===== config.mk =====
export PLATFORM = ihp-sg13g2
export DESIGN_NAME = seq_detect_ctrl
export DESIGN_NICKNAME = d
export VERILOG_FILES = /design/src/rtl/seq_detect_pkg.sv /design/src/rtl/seq_detect_ctrl_core.sv /design/src/rtl/seq_detect_ctrl.sv
export SDC_FILE = /design/constraint.sdc
export NUM_CORES = 1
export LEC_CHECK = 0
export BUFFER_PORTS_ARGS = -buffer_cell sg13g2_buf_2
export CAP_MARGIN = 20
export CORE_MARGIN = 18
export CORE_UTILIZATION = 57
export CTS_BUF_LIST = sg13g2_buf_16
export DETAILED_ROUTE_END_ITERATION = 10
export PLACE_DENSITY = 0.81
export RECOVER_POWER = 25
export SLEW_MARGIN = 20
export SYNTH_ARGS = -nofsm -noshare
export SYNTH_HDL_FRONTEND = slang
export SYNTH_HIERARCHICAL = 1
export SYNTH_SLANG_ARGS = --single-unit

===== constraint.sdc =====
create_clock -name clk -period 1.65 [get_ports clk]
set_input_delay 0.2475 -clock clk [delete_from_list [all_inputs] [get_ports clk]]
set_output_delay 0.2475 -clock clk [all_outputs]
set_load 0.02 [all_outputs]

===== src/rtl/seq_detect_pkg.sv =====
// seq_detect_pkg
// Shared definitions for the programmable serial pattern detector:
// session FSM state encoding and default sizing parameters.
package seq_detect_pkg;

  localparam int DEF_MAX_LEN = 8;  // longest pattern in bits
  localparam int DEF_LEN_W   = 4;  // width of cfg_len, holds DEF_MAX_LEN
  localparam int DEF_CNT_W   = 8;  // match counter / target width

  typedef enum logic [1:0] {
    IDLE   = 2'd0,
    LOADED = 2'd1,
    RUN    = 2'd2,
    DONE   = 2'd3
  } state_t;

endpackage


===== src/rtl/seq_detect_ctrl_core.sv =====
// seq_match_core
// History shift register, saturating fill counter and a length-masked
// compare against the programmed pattern.
// Ports:
//   clk, rst      clock, asynchronous active-low reset
//   clr           synchronous clear of history and fill counter
//   shift_en      shift bit_in into history (LSB) this edge
//   bit_in        serial data bit
//   pattern, len  programmed pattern (bit [len-1] first received) and length
//   match         combinational; meaningful only while shift_en is high
module seq_match_core
  import seq_detect_pkg::*;
#(
  parameter int MAX_LEN = DEF_MAX_LEN,
  parameter int LEN_W   = DEF_LEN_W
) (
  input  logic               clk,
  input  logic               rst,
  input  logic               clr,
  input  logic               shift_en,
  input  logic               bit_in,
  input  logic [MAX_LEN-1:0] pattern,
  input  logic [LEN_W-1:0]   len,
  output logic               match
);

  logic [MAX_LEN-1:0] hist_q, hist_nx, mask;
  logic [LEN_W-1:0]   fill_q, fill_nx;

  // Match is judged on the value history will hold after this edge, so the
  // completing bit itself takes part in the compare.
  always_comb begin
    hist_nx = {hist_q[MAX_LEN-2:0], bit_in};
    fill_nx = (fill_q < len) ? fill_q + 1'b1 : fill_q;
    mask    = '0;
    for (int i = 0; i < MAX_LEN; i++) begin
      mask[i] = (LEN_W'(i) < len);
    end
    match = shift_en && (fill_nx >= len) &&
            (((hist_nx ^ pattern) & mask) == '0);
  end

  always_ff @(posedge clk or negedge rst) begin
    if (!rst) begin
      hist_q <= '0;
      fill_q <= '0;
    end else if (clr) begin
      hist_q <= '0;
      fill_q <= '0;
    end else if (shift_en) begin
      hist_q <= hist_nx;
      fill_q <= fill_nx;
    end
  end

endmodule


===== src/rtl/seq_detect_ctrl.sv =====
// seq_detect_ctrl
// Session controller around seq_match_core. Accepts a pattern config over
// a valid/ready handshake, arms on start, counts overlapping matches on the
// qualified bitstream and finishes when the programmed target is reached.
// Handshake: a config transfer happens on a rising edge where cfg_valid and
// cfg_ready are both high; cfg_ready is high in every state except RUN. A
// transfer pre-empted by abort or start on the same edge is dropped.
// Ports:
//   clk, rst                 clock, asynchronous active-low reset
//   cfg_valid/cfg_ready      config handshake
//   cfg_pattern/len/target   config payload (target 0 = unlimited)
//   cfg_err                  one-cycle pulse after an illegal cfg_len
//   start, abort             session control (abort wins)
//   data_valid, data         serial input
//   detected                 registered one-cycle match pulse
//   match_count              matches in current or last session
//   busy, done               decoded from state (RUN / DONE)
//   dbg_state                current FSM state
module seq_detect_ctrl
  import seq_detect_pkg::*;
#(
  parameter int MAX_LEN = DEF_MAX_LEN,
  parameter int LEN_W   = DEF_LEN_W,
  parameter int CNT_W   = DEF_CNT_W
) (
  input  logic               clk,
  input  logic               rst,
  input  logic               cfg_valid,
  output logic               cfg_ready,
  input  logic [MAX_LEN-1:0] cfg_pattern,
  input  logic [LEN_W-1:0]   cfg_len,
  input  logic [CNT_W-1:0]   cfg_target,
  output logic               cfg_err,
  input  logic               start,
  input  logic               abort,
  input  logic               data_valid,
  input  logic               data,
  output logic               detected,
  output logic [CNT_W-1:0]   match_count,
  output logic               busy,
  output logic               done,
  output logic [1:0]         dbg_state
);

  state_t state_q, state_d;

  logic [MAX_LEN-1:0] pat_q;
  logic [LEN_W-1:0]   len_q;
  logic [CNT_W-1:0]   tgt_q;
  logic [CNT_W-1:0]   cnt_q, cnt_inc;
  logic               det_q, err_q;

  logic abort_eff, start_eff, cfg_take, cfg_legal, cfg_ok, cfg_bad;
  logic shift_en, match, hit;

  // Control strobes, encoding abort > start > config > data.
  always_comb begin
    abort_eff = abort && (state_q != IDLE);
    start_eff = start && !abort && ((state_q == LOADED) || (state_q == DONE));
    cfg_legal = (cfg_len != '0) && (cfg_len <= LEN_W'(MAX_LEN));
    cfg_take  = cfg_valid && cfg_ready && !abort_eff && !start_eff;
    cfg_ok    = cfg_take && cfg_legal;
    cfg_bad   = cfg_take && !cfg_legal;
    shift_en  = (state_q == RUN) && data_valid && !abort;
    cnt_inc   = (&cnt_q) ? cnt_q : cnt_q + 1'b1;
    hit       = match && (tgt_q != '0) && (cnt_inc == tgt_q);
  end

  seq_match_core #(
    .MAX_LEN(MAX_LEN),
    .LEN_W  (LEN_W)
  ) u_core (
    .clk     (clk),
    .rst     (rst),
    .clr     (start_eff),
    .shift_en(shift_en),
    .bit_in  (data),
    .pattern (pat_q),
    .len     (len_q),
    .match   (match)
  );

  // State register.
  always_ff @(posedge clk or negedge rst) begin
    if (!rst) state_q <= IDLE;
    else      state_q <= state_d;
  end

  // Next state.
  always_comb begin
    state_d = state_q;
    if (abort_eff)                      state_d = IDLE;
    else if (start_eff)                 state_d = RUN;
    else if (cfg_ok)                    state_d = LOADED;
    else if ((state_q == RUN) && hit)   state_d = DONE;
  end

  // State-decoded outputs.
  always_comb begin
    cfg_ready = (state_q != RUN);
    busy      = (state_q == RUN);
    done      = (state_q == DONE);
    dbg_state = state_q;
  end

  // Config latch, match counter and registered pulses.
  always_ff @(posedge clk or negedge rst) begin
    if (!rst) begin
      pat_q <= '0;
      len_q <= '0;
      tgt_q <= '0;
      cnt_q <= '0;
      det_q <= 1'b0;
      err_q <= 1'b0;
    end else begin
      err_q <= cfg_bad;
      det_q <= match;  // match is already gated off by abort via shift_en
      if (cfg_ok) begin
        pat_q <= cfg_pattern;
        len_q <= cfg_len;
        tgt_q <= cfg_target;
      end
      if (start_eff)  cnt_q <= '0;
      else if (match) cnt_q <= cnt_inc;
    end
  end

  assign detected    = det_q;
  assign cfg_err     = err_q;
  assign match_count = cnt_q;

endmodule


==> flow_summary.toml, run 1 <==
[status]
status = "finished clean"

[yosys]
ys_ff_latch = 43
syn_inst = 276
syn-num-nets = 303
synth_compound_area_frac = 0.135
synthSimpleGateAreaFrac = 0.228
synth.distinct_cells = 31
ys_seq_area_frac = 0.465
synth_comb_area_leader = "simple AND/OR/NAND/NOR gates"
synth_area_per_cell_sq_um = 16.4
netlist_area_sq_um = 4530
muxShareOfSynthArea = 0.0801
synth-xor-area-share = 0.0448
ys_warn_count = 4

[timing]
finalClockSkew_ns = 0.00293
drv_fanout = 0
hold_viol = 0
worst_pin_slew_ns = 0.415
layout_setup_ws_ns = 0.0912
tns_ns = 0
period_share = 0.945
timing.fmax_ghz = 0.642
maxSlewHeadroom = 0.834
rsz0062_at_grt = "yes"
maxSlewViolCount = 0
finalSetupViolations = 0
min_period_ns = 1.56

[clock_network]
cts_buffers = 9
clock-sinks = 43
clk_pin_slew_ns = 0.02
h-tree-depth = 3
cts_buffer_depth = 2
insertion_delay_ns = 0.16
cts_root_buf = "buf_16"
hold_buffers = 0
cts_tree = "done"

[final_layout]
fin_nets = 372
layout-drive-gt1-share = 0.172
final.fill_count = 378
area_growth_pct = 20.1
diodes = 0

[power]
total_power_mw = 3.46
power_density_nw_per_um2 = 636
static-leakage-power_nw = 174
vdd_drop_max_v = 0.00342

[critical_path]
timing.rr.end = "dbg_state[0]$_DFFE_PN0P_"
critPathSlowestCell = "dfrbpq_2"
crit_fanout = 4
crit_type = "reg2reg"
start_kind = "flop"
critical_path.max_stage_delay_ns = 0.19
r2r_cells = 9
rrSetupSlack_ns = 0.09
cp_data_arrival_time_ns = 1.59
r2r-start = "len_q[1]$_DFFE_PN0P_"
required_ns = 1.68
end_kind = "flop"
cp_cell_sequence = "a21o_1 > a221oi_1 > a21oi_1 > nor4_1 > and3_2 > nand4_1 > a221oi_1 > nand4_1 > o21ai_1"

[detailed_routing]
route.detailed.drc = 0
ant_nets = 0
wl_per_cell_um = 25.2
initialDrtViolationCount = 138
via_per_inst = 6.32
vias = 2198
routed_wl_um = 8780
dr.pass1.iters = 4

[job]
cap_violations = 0

[floorplan]
nWellTaps = 0
die_w_um = 125
core_sq_um = 7720
start_util = 0.587
die_h_um = 125
ios = 42
dieArea_sq_um = 15700
fp-row-count = 23

[placement]
dp_hpwl_um = 6630
dp_slack_ns = 0.0269
port-buffer-count = 41
gp_congestion = 0.509

[grt]
top_usage_layer = "Metal2"
grt_pass1_vias = 2171
track_usage = 0.0791
grtUsagemetal2 = 0.198
antenna_found_initial = 0
grt.overflow.total = 0
grt_max_degree = 9
grtUsagemetal4 = 0.00120
grt.metal3_usage = 0.126
grt_pass1_wl_um = 13700

[min_path]
hold_end = "match_count[4]$_DFFE_PN0P_"
hp-start = "start"
hp-class = "in2reg"
hold_depth = 2
worst max-delay path by stage:
stage	slack, ns	depth (start not counted)	startpoint	to
finish	0.09	9	len_q[1]$_DFFE_PN0P_	dbg_state[0]$_DFFE_PN0P_
global route	-0.04	9	pat_q[5]$_DFFE_PN0P_	dbg_state[0]$_DFFE_PN0P_
CTS	0.01	9	u_core/hist_q[5]$_DFFE_PN0P_	dbg_state[0]$_DFFE_PN0P_
detailed placement	0.03	9	u_core/hist_q[5]$_DFFE_PN0P_	dbg_state[0]$_DFFE_PN0P_
global placement	0.16	9	u_core/hist_q[5]$_DFFE_PN0P_	dbg_state[0]$_DFFE_PN0P_
floorplan	0.004	11	dbg_state[1]$_DFFE_PN0P_	dbg_state[0]$_DFFE_PN0P_
cell usage after synthesis, drive strengths merged:
| master | number | area share |
|---|---|---|
| dfrbpq | 43 | 0.46 |
| mux2 | 20 | 0.080 |
| nand2 | 17 | 0.027 |
| and4 | 4 | 0.013 |
| a22oi | 3 | 0.0072 |
| nor4 | 4 | 0.0096 |
| inv | 16 | 0.019 |
| nor3 | 9 | 0.018 |
| and2 | 12 | 0.024 |
| a221oi | 8 | 0.026 |
| buf | 11 | 0.028 |
| nand3b | 2 | 0.0056 |
| or4 | 2 | 0.0064 |
| nand2b | 17 | 0.034 |
| a21oi | 26 | 0.052 |
| and3 | 3 | 0.0084 |
| xor2 | 7 | 0.022 |
| nand4 | 4 | 0.0096 |
| or2 | 4 | 0.0080 |
| a21o | 5 | 0.014 |
| nor2b | 8 | 0.017 |
| xnor2 | 7 | 0.022 |
| or3 | 1 | 0.0028 |
| nand3 | 9 | 0.018 |
| nor2 | 16 | 0.026 |
| o21ai | 18 | 0.036 |
flip-flops by register name (all words and copies together), names as in the netlist:
signal / cells
u_core/fill_q: 4
cfg_err: 1
pat_q: 8
len_q: 4
u_core/hist_q: 7
match_count: 8
tgt_q: 8
detected: 1
dbg_state: 2
area by class of cell:
type | count | area, sq um | share of cell area
Clock inverter | 5 | 27.2 | 0.00500
Timing Repair Buffer | 69 | 599 | 0.110
Inverter | 16 | 87.1 | 0.0160
Sequential cell | 43 | 2110 | 0.388
Clock buffer | 9 | 408 | 0.0750
Multi-Input combinational cell | 206 | 2210 | 0.406
report_power, final:
group	internal [mW]	switching [mW]
Sequential	1.65	0.120
Combinational	0.278	0.273
Clock	0.801	0.343
cells in the final DEF, fill, tap and decap left out, types with 5 or more instances in the layout:
cell and count:
nor2b_1 7, nand2_1 17, dfrbpq_1 41, and2_1 12, nor2_1 15, inv_1 21, nand3_1 9, buf_16 9
a21oi_1 26, buf_1 24, xnor2_1 7, nand2b_1 17, a21o_1 5, nor3_1 9, a221oi_1 8, mux2_1 20
xor2_1 7, buf_2 42, o21ai_1 18
through the flow:
step	hold slack, ns	utilization	instances	instance area (sq um)
2_1_floorplan	0.292	-	276	4530
4_1_cts	0.236	0.702	345	5420
5_1_grt	0.244	0.705	348	5440
6_report	0.247	0.705	348	5440
3_5_place_dp	0.306	0.645	331	4980
3_3_place_gp	0.299	0.645	331	4980
timing repair:
action | CTS | global route
setup endpoints to repair | 0 | 2
setup buffers | 0 | 3
resized for setup | 0 | 5
cells by family after synthesis:
group           count (synthesis)
compound gates                 60
xor+xnor                       14
buf+inv                        27
flops                          43
mux                            20
simple gates                  112
per-layer routing:
layer | wire length [um] | vias up | share of wire
Metal3 | 4020 | 57 | 0.46
Metal2 | 4420 | 1000 | 0.50
Metal5 | 0 | - | 0
Metal1 | - | 1141 | -
Metal4 | 340 | 0 | 0.039
worst max-delay path: cells and delay by family (launching register included):
kind / cells / cell delay [ns]
compound gates: 5 / 0.68
flops: 1 / 0.19
simple gates: 4 / 0.58
Note: power is estimated with default switching activity, not from simulation.
==> run 2, diff against run 1 <==
--- a/config.mk
+++ b/config.mk
@@ -5,13 +5,13 @@
 export SDC_FILE = /design/constraint.sdc
 export NUM_CORES = 1
 export LEC_CHECK = 0
-export BUFFER_PORTS_ARGS = -buffer_cell sg13g2_buf_2
 export CAP_MARGIN = 20
 export CORE_MARGIN = 18
-export CORE_UTILIZATION = 57
+export CORE_UTILIZATION = 30
 export CTS_BUF_LIST = sg13g2_buf_16
+export CTS_CLUSTER_SIZE = 6
 export DETAILED_ROUTE_END_ITERATION = 10
-export PLACE_DENSITY = 0.81
+export DONT_BUFFER_PORTS = 1
 export RECOVER_POWER = 25
 export SLEW_MARGIN = 20
 export SYNTH_ARGS = -nofsm -noshare
==> run 2 against run 1 <==
Effect of this change:
- flip-flop and latch count unchanged
- fmax increased by 0.23%
- clock skew about the same
- register-to-register slack about the same
- sequential power about the same
- clock power about the same
- total power decreased by 2.0%
- worst hold slack got worse by 0.077 ns
- cell area decreased by 6.3%
- non-clock buffer count decreased by 39
==> flow_summary.toml, run 2 (synthesized netlist as in run 1, its figures left out) <==
[power]
static-leakage-power_nw = 633
vdd_drop_max_v = 0.00683
power_density_nw_per_um2 = 665

[final_layout]
post-route-util = 0.345
layout-drive-gt1-share = 0.0680
fin_nets = 333
diodes = 0
fin_cells = 309
layout_common_cells = "dfrbpq_1, a21oi_1, buf_1"
area_growth_pct = 12.6
layout.cells.most_common = "dfrbpq_1"

[critical_path]
critical_path.max_stage_delay_ns = 0.45
cp_cell_sequence = "nand4_1 > nor2_1 > a21oi_1 > xor2_1 > nand4_1 > o21ai_1"
critical_path.top_delay_family = "simple AND/OR/NAND/NOR gates"
end_kind = "flop"
critPathSlowestCell = "nand4_1"
crit_fanout = 8
crit_type = "reg2reg"
cp_data_arrival_time_ns = 1.59
required_ns = 1.68
cp_num_buf_inv = 0
start_kind = "flop"
crit_path_frequent_cell = "nand4_1"

[clock_network]
clock-sinks = 43
cts_buffer_depth = 2
cts_root_buf = "buf_16"
clk_pin_slew_ns = 0.02
insertion_delay_ns = 0.16
cts_tree = "done"
cts_buffers = 9
h-tree-depth = 3

[grt]
track_usage = 0.0473
antenna_found_initial = 0
grt_pass1_vias = 1994
grt.overflow.total = 0
grt_max_degree = 44
grt_pass1_wl_um = 13300

[detailed_routing]
routed.top_layer = "Metal5"
wl_per_cell_um = 28.3
ant_nets = 0
wl_metal4_um = 243
vias = 2101
via_per_inst = 6.80
route.detailed.drc = 0
wl_metal2_um = 4400
dr.pass1.iters = 4
wl_metal3_um = 4090
routed_wl_um = 8750
initialDrtViolationCount = 148

[timing]
hold_viol = 0
period_share = 0.943
holdWs_ns = 0.170
layout_setup_ws_ns = 0.0947
maxSlewHeadroom = 0.805
drv_fanout = 0
maxSlewViolCount = 0
worst_pin_slew_ns = 0.490
rsz0062_at_grt = "yes"
finalSetupViolations = 0
min_period_ns = 1.56
finalClockSkew_ns = 0.00284
timing.fmax_ghz = 0.643

[floorplan]
dieArea_sq_um = 25300
nWellTaps = 0
fp-row-count = 32
die_h_um = 159
core_sq_um = 14800
ios = 42
start_util = 0.306
die_w_um = 159

[placement]
numPlacedInstances = 291
dp_hpwl_um = 6690
dp_slack_ns = 0.0771
gp_congestion = 0.490
port-buffer-count = 0

[min_path]
hp-class = "in2reg"

[status]
status = "finished clean"

[job]
cap_violations = 0
run 2: changes by cell type in the layout (fill, tap and decap cells not counted):
cell	delta
nor2_2	+1
and3_1	+1
and3_2	-1
nor2_1	-1
nor4_1	-1
buf_1	+2
nor4_2	+1
buf_2	-41
and2_1	-1
and2_2	+1
run 2: power breakdown:
part	total, mW	internal, mW	switching [mW]
Sequential	1.77	1.65	0.121
Combinational	0.492	0.255	0.237
Clock	1.13	0.800	0.330
run 2: what timing repair did:
action	in CTS	in global routing
gates resized for setup	0	6
setup buffers	0	4
hold buffers	0	0
setup endpoints to repair	0	7
run 2: stage by stage:
stage	total power [mW]	TNS, ns	instance area (sq um)
2_1_floorplan	2.13	0	4530
3_3_place_gp	2.25	0	4610
3_5_place_dp	2.25	0	4610
4_1_cts	3.40	0	5050
5_1_grt	3.52	-0.0945	5100
6_report	3.39	0	5100
run 2: worst paths after layout:
kind / end / cells past startpoint / slack, ns / start
worst max-delay path: dbg_state[0]$_DFFE_PN0P_ / 6 / 0.09 / match_count[0]$_DFFE_PN0P_
worst min-delay path: match_count[4]$_DFFE_PN0P_ / 1 / 0.17 / start
worst max register to register: dbg_state[0]$_DFFE_PN0P_ / 6 / 0.09 / match_count[0]$_DFFE_PN0P_
worst min register to register: u_core/hist_q[6]$_DFFE_PN0P_ / 2 / 0.31 / u_core/hist_q[6]$_DFFE_PN0P_
max in group asynchronous: match_count[0]$_DFFE_PN0P_ / 0 / 1.43 / rst
min in group asynchronous: u_core/hist_q[2]$_DFFE_PN0P_ / 0 / 0.18 / rst
run 2: cell type report:
class | count | area, sq um
fill | 944 | 9700
multi-input combinational | 206 | 2230
sequential | 43 | 2110
clock buffer | 9 | 408
timing repair buffer | 30 | 241
inverter | 16 | 87.1
clock inverter | 5 | 27.2
run 2: worst register-to-register path: cells and delay by family, from the launching register on:
kind,cells,stage delay [ns]
DFF,1,0.26
xor gates and xnor gates,1,0.09
and+or+nand+nor,3,0.85
AOI/OAI and AO/OA,2,0.24
run 2: per-layer routing:
layer	vias to the layer above	GRT usage
Metal1	1064	-
Metal2	977	0.119
Metal3	56	0.0755
Metal4	4	0
Metal5	-	0
==> run 3, diff against run 2 <==
--- a/config.mk
+++ b/config.mk
@@ -8,7 +8,7 @@
 export CAP_MARGIN = 20
 export CORE_MARGIN = 18
 export CORE_UTILIZATION = 30
-export CTS_BUF_LIST = sg13g2_buf_16
+export CTS_BUF_LIST = sg13g2_buf_8 sg13g2_buf_16
 export CTS_CLUSTER_SIZE = 6
 export DETAILED_ROUTE_END_ITERATION = 10
 export DONT_BUFFER_PORTS = 1
==> constraint.sdc (replaced) <==
create_clock -name clk -period 1.3 [get_ports clk]
set_input_delay 0.195 -clock clk [delete_from_list [all_inputs] [get_ports clk]]
set_output_delay 0.195 -clock clk [all_outputs]
set_load 0.02 [all_outputs]
==> run 3 against run 2 <==
Effect of this change:
- the flow now finishes with violations (negative setup slack)
- total power is 13% higher
- count of clock-buffer cells in the layout stayed put
- die area stayed put
- sequential share of layout area is 1.5 points lower
- critical path depth is 3 higher
- non-clock buffer count is 36 higher
- cell count is 12% higher
- cell area is 3.7% higher
- first-iteration DRC count is 39% lower
- clock power is 23% lower
- sequential power is 25% higher
- worst setup slack worse by 0.33 ns
==> flow_summary.toml, run 3 (synthesized netlist as in run 1, its figures left out) <==
[status]
status = "complete, but fails checks"
violations = "negative setup slack"

[detailed_routing]
wl_per_cell_um = 25.5
initialDrtViolationCount = 90
routed_wl_um = 8810
vias = 2123
via_per_inst = 6.15
ant_nets = 0
dr.pass1.iters = 4
route.detailed.drc = 0

[grt]
grt.overflow.total = 0
antenna_found_initial = 0
grt_pass1_wl_um = 13800
track_usage = 0.0485
grt_max_degree = 44
grt_pass1_vias = 2185

[power]
static-leakage-power_nw = 618
power_density_nw_per_um2 = 725
vdd_drop_max_v = 0.00973

[clock_network]
cts_buffers = 9
cts_buffer_depth = 2
clk_pin_slew_ns = 0.03
cts_root_buf = "buf_8"
clock-sinks = 43
cts_tree = "done"
insertion_delay_ns = 0.17
h-tree-depth = 3

[timing]
maxSlewHeadroom = 0.900
worst_pin_slew_ns = 0.250
finalClockSkew_ns = 0.00510
drv_fanout = 0
timing.fmax_ghz = 0.651
hold_viol = 0
holdWs_ns = 0.111
finalSetupViolations = 9
min_period_ns = 1.54
rsz0062_at_grt = "yes"
maxSlewViolCount = 0
layout_setup_ws_ns = -0.237
period_share = 1.18

[final_layout]
layout_common_cells = "buf_1, dfrbpq_1, a21oi_1"
post-route-util = 0.357
fin_nets = 369
final.fill_count = 961
area_growth_pct = 16.8
layout.cells.most_common = "buf_1"
layout-drive-gt1-share = 0.122
diodes = 0

[placement]
port-buffer-count = 0
dp_hpwl_um = 6880
dp_slack_ns = -0.210
gp_congestion = 0.501

[critical_path]
start_kind = "flop"
cp_cell_sequence = "xor2_1 > a221oi_1 > a21oi_1 > nor4_2 > and3_2 > nand4_1 > a221oi_1 > nand4_1 > o21ai_1"
end_kind = "flop"
required_ns = 1.34
r2r_cells = 9
critPathSlowestCell = "a221oi_1"
cp_data_arrival_time_ns = 1.57
crit_fanout = 2
critical_path.max_stage_delay_ns = 0.21
crit_type = "reg2reg"

[floorplan]
die_w_um = 159
ios = 42
dieArea_sq_um = 25300
nWellTaps = 0
die_h_um = 159
fp-row-count = 32
core_sq_um = 14800
start_util = 0.306

[min_path]
hp-class = "in2reg"
hold_depth = 1

[job]
cap_violations = 0
[run 3: cell types whose count changed in the layout (fill, tap and decap cells not counted), moves of 2 or more]
cell,delta
nor3_2,+2
buf_2,+10
buf_1,+21
nor3_1,-2
buf_8,+14
buf_16,-9
[run 3: per-stage QoR]
step | power (mW) | setup TNS [ns] | cells | instance area, sq um
finish | 3.83 | -1.40 | 345 | 5290
global route | 4.02 | -2.35 | 345 | 5290
CTS | 3.85 | -1.28 | 343 | 5240
detailed placement | 2.95 | -1.15 | 326 | 4920
global placement | 2.94 | -0.742 | 326 | 4920
floorplan | 2.71 | -1.39 | 276 | 4560
[run 3: timing repair]
item	CTS	global route
setup endpoints to repair	9	36
pin swaps	4	4
setup buffers	3	3
gates resized for setup	8	10
hold buffers	0	0
[run 3: worst paths after layout]
check	from	to	slack [ns]
min in group asynchronous	rst	tgt_q[6]$_DFFE_PN0P_	0.12
setup / recovery	u_core/hist_q[5]$_DFFE_PN0P_	dbg_state[0]$_DFFE_PN0P_	-0.24
setup reg to reg	u_core/hist_q[5]$_DFFE_PN0P_	dbg_state[0]$_DFFE_PN0P_	-0.24
hold / removal	start	match_count[4]$_DFFE_PN0P_	0.11
max in group asynchronous	rst	tgt_q[1]$_DFFE_PN0P_	1.14
hold reg to reg	u_core/hist_q[0]$_DFFE_PN0P_	u_core/hist_q[1]$_DFFE_PN0P_	0.32
[run 3: layout make-up]
| class | instances | area (sq um) | area share |
|---|---|---|---|
| repair buffers | 66 | 602 | 0.114 |
| flip-flops and latches | 43 | 2110 | 0.399 |
| clock buffers | 9 | 212 | 0.0401 |
| clock inverters | 5 | 27.2 | 0.00514 |
| multi-input cells | 206 | 2250 | 0.425 |
| inverters | 16 | 87.1 | 0.0165 |
[run 3: power by group]
group          total [mW]  switching [mW]  internal (mW)
registers            2.22           0.131           2.09
logic               0.745           0.344          0.401
clock network       0.871           0.351          0.520
[run 3: worst max-delay path, delay by kind of cell, from the launching register on]
kind / cells / cell delay, ns
AND/OR/NAND/NOR: 4 / 0.56
AO/OA/AOI/OAI: 4 / 0.56
flip-flops: 1 / 0.18
XOR/XNOR: 1 / 0.11
[run 3: per-layer routing]
layer / part of all wire / up-vias / routed length (um) / track usage
Metal5: 0 / - / 0 / 0
Metal4: 0.020 / 0 / 172 / 0.000537
Metal3: 0.48 / 35 / 4220 / 0.0813
Metal1: - / 1147 / - / -
Metal2: 0.50 / 941 / 4420 / 0.116
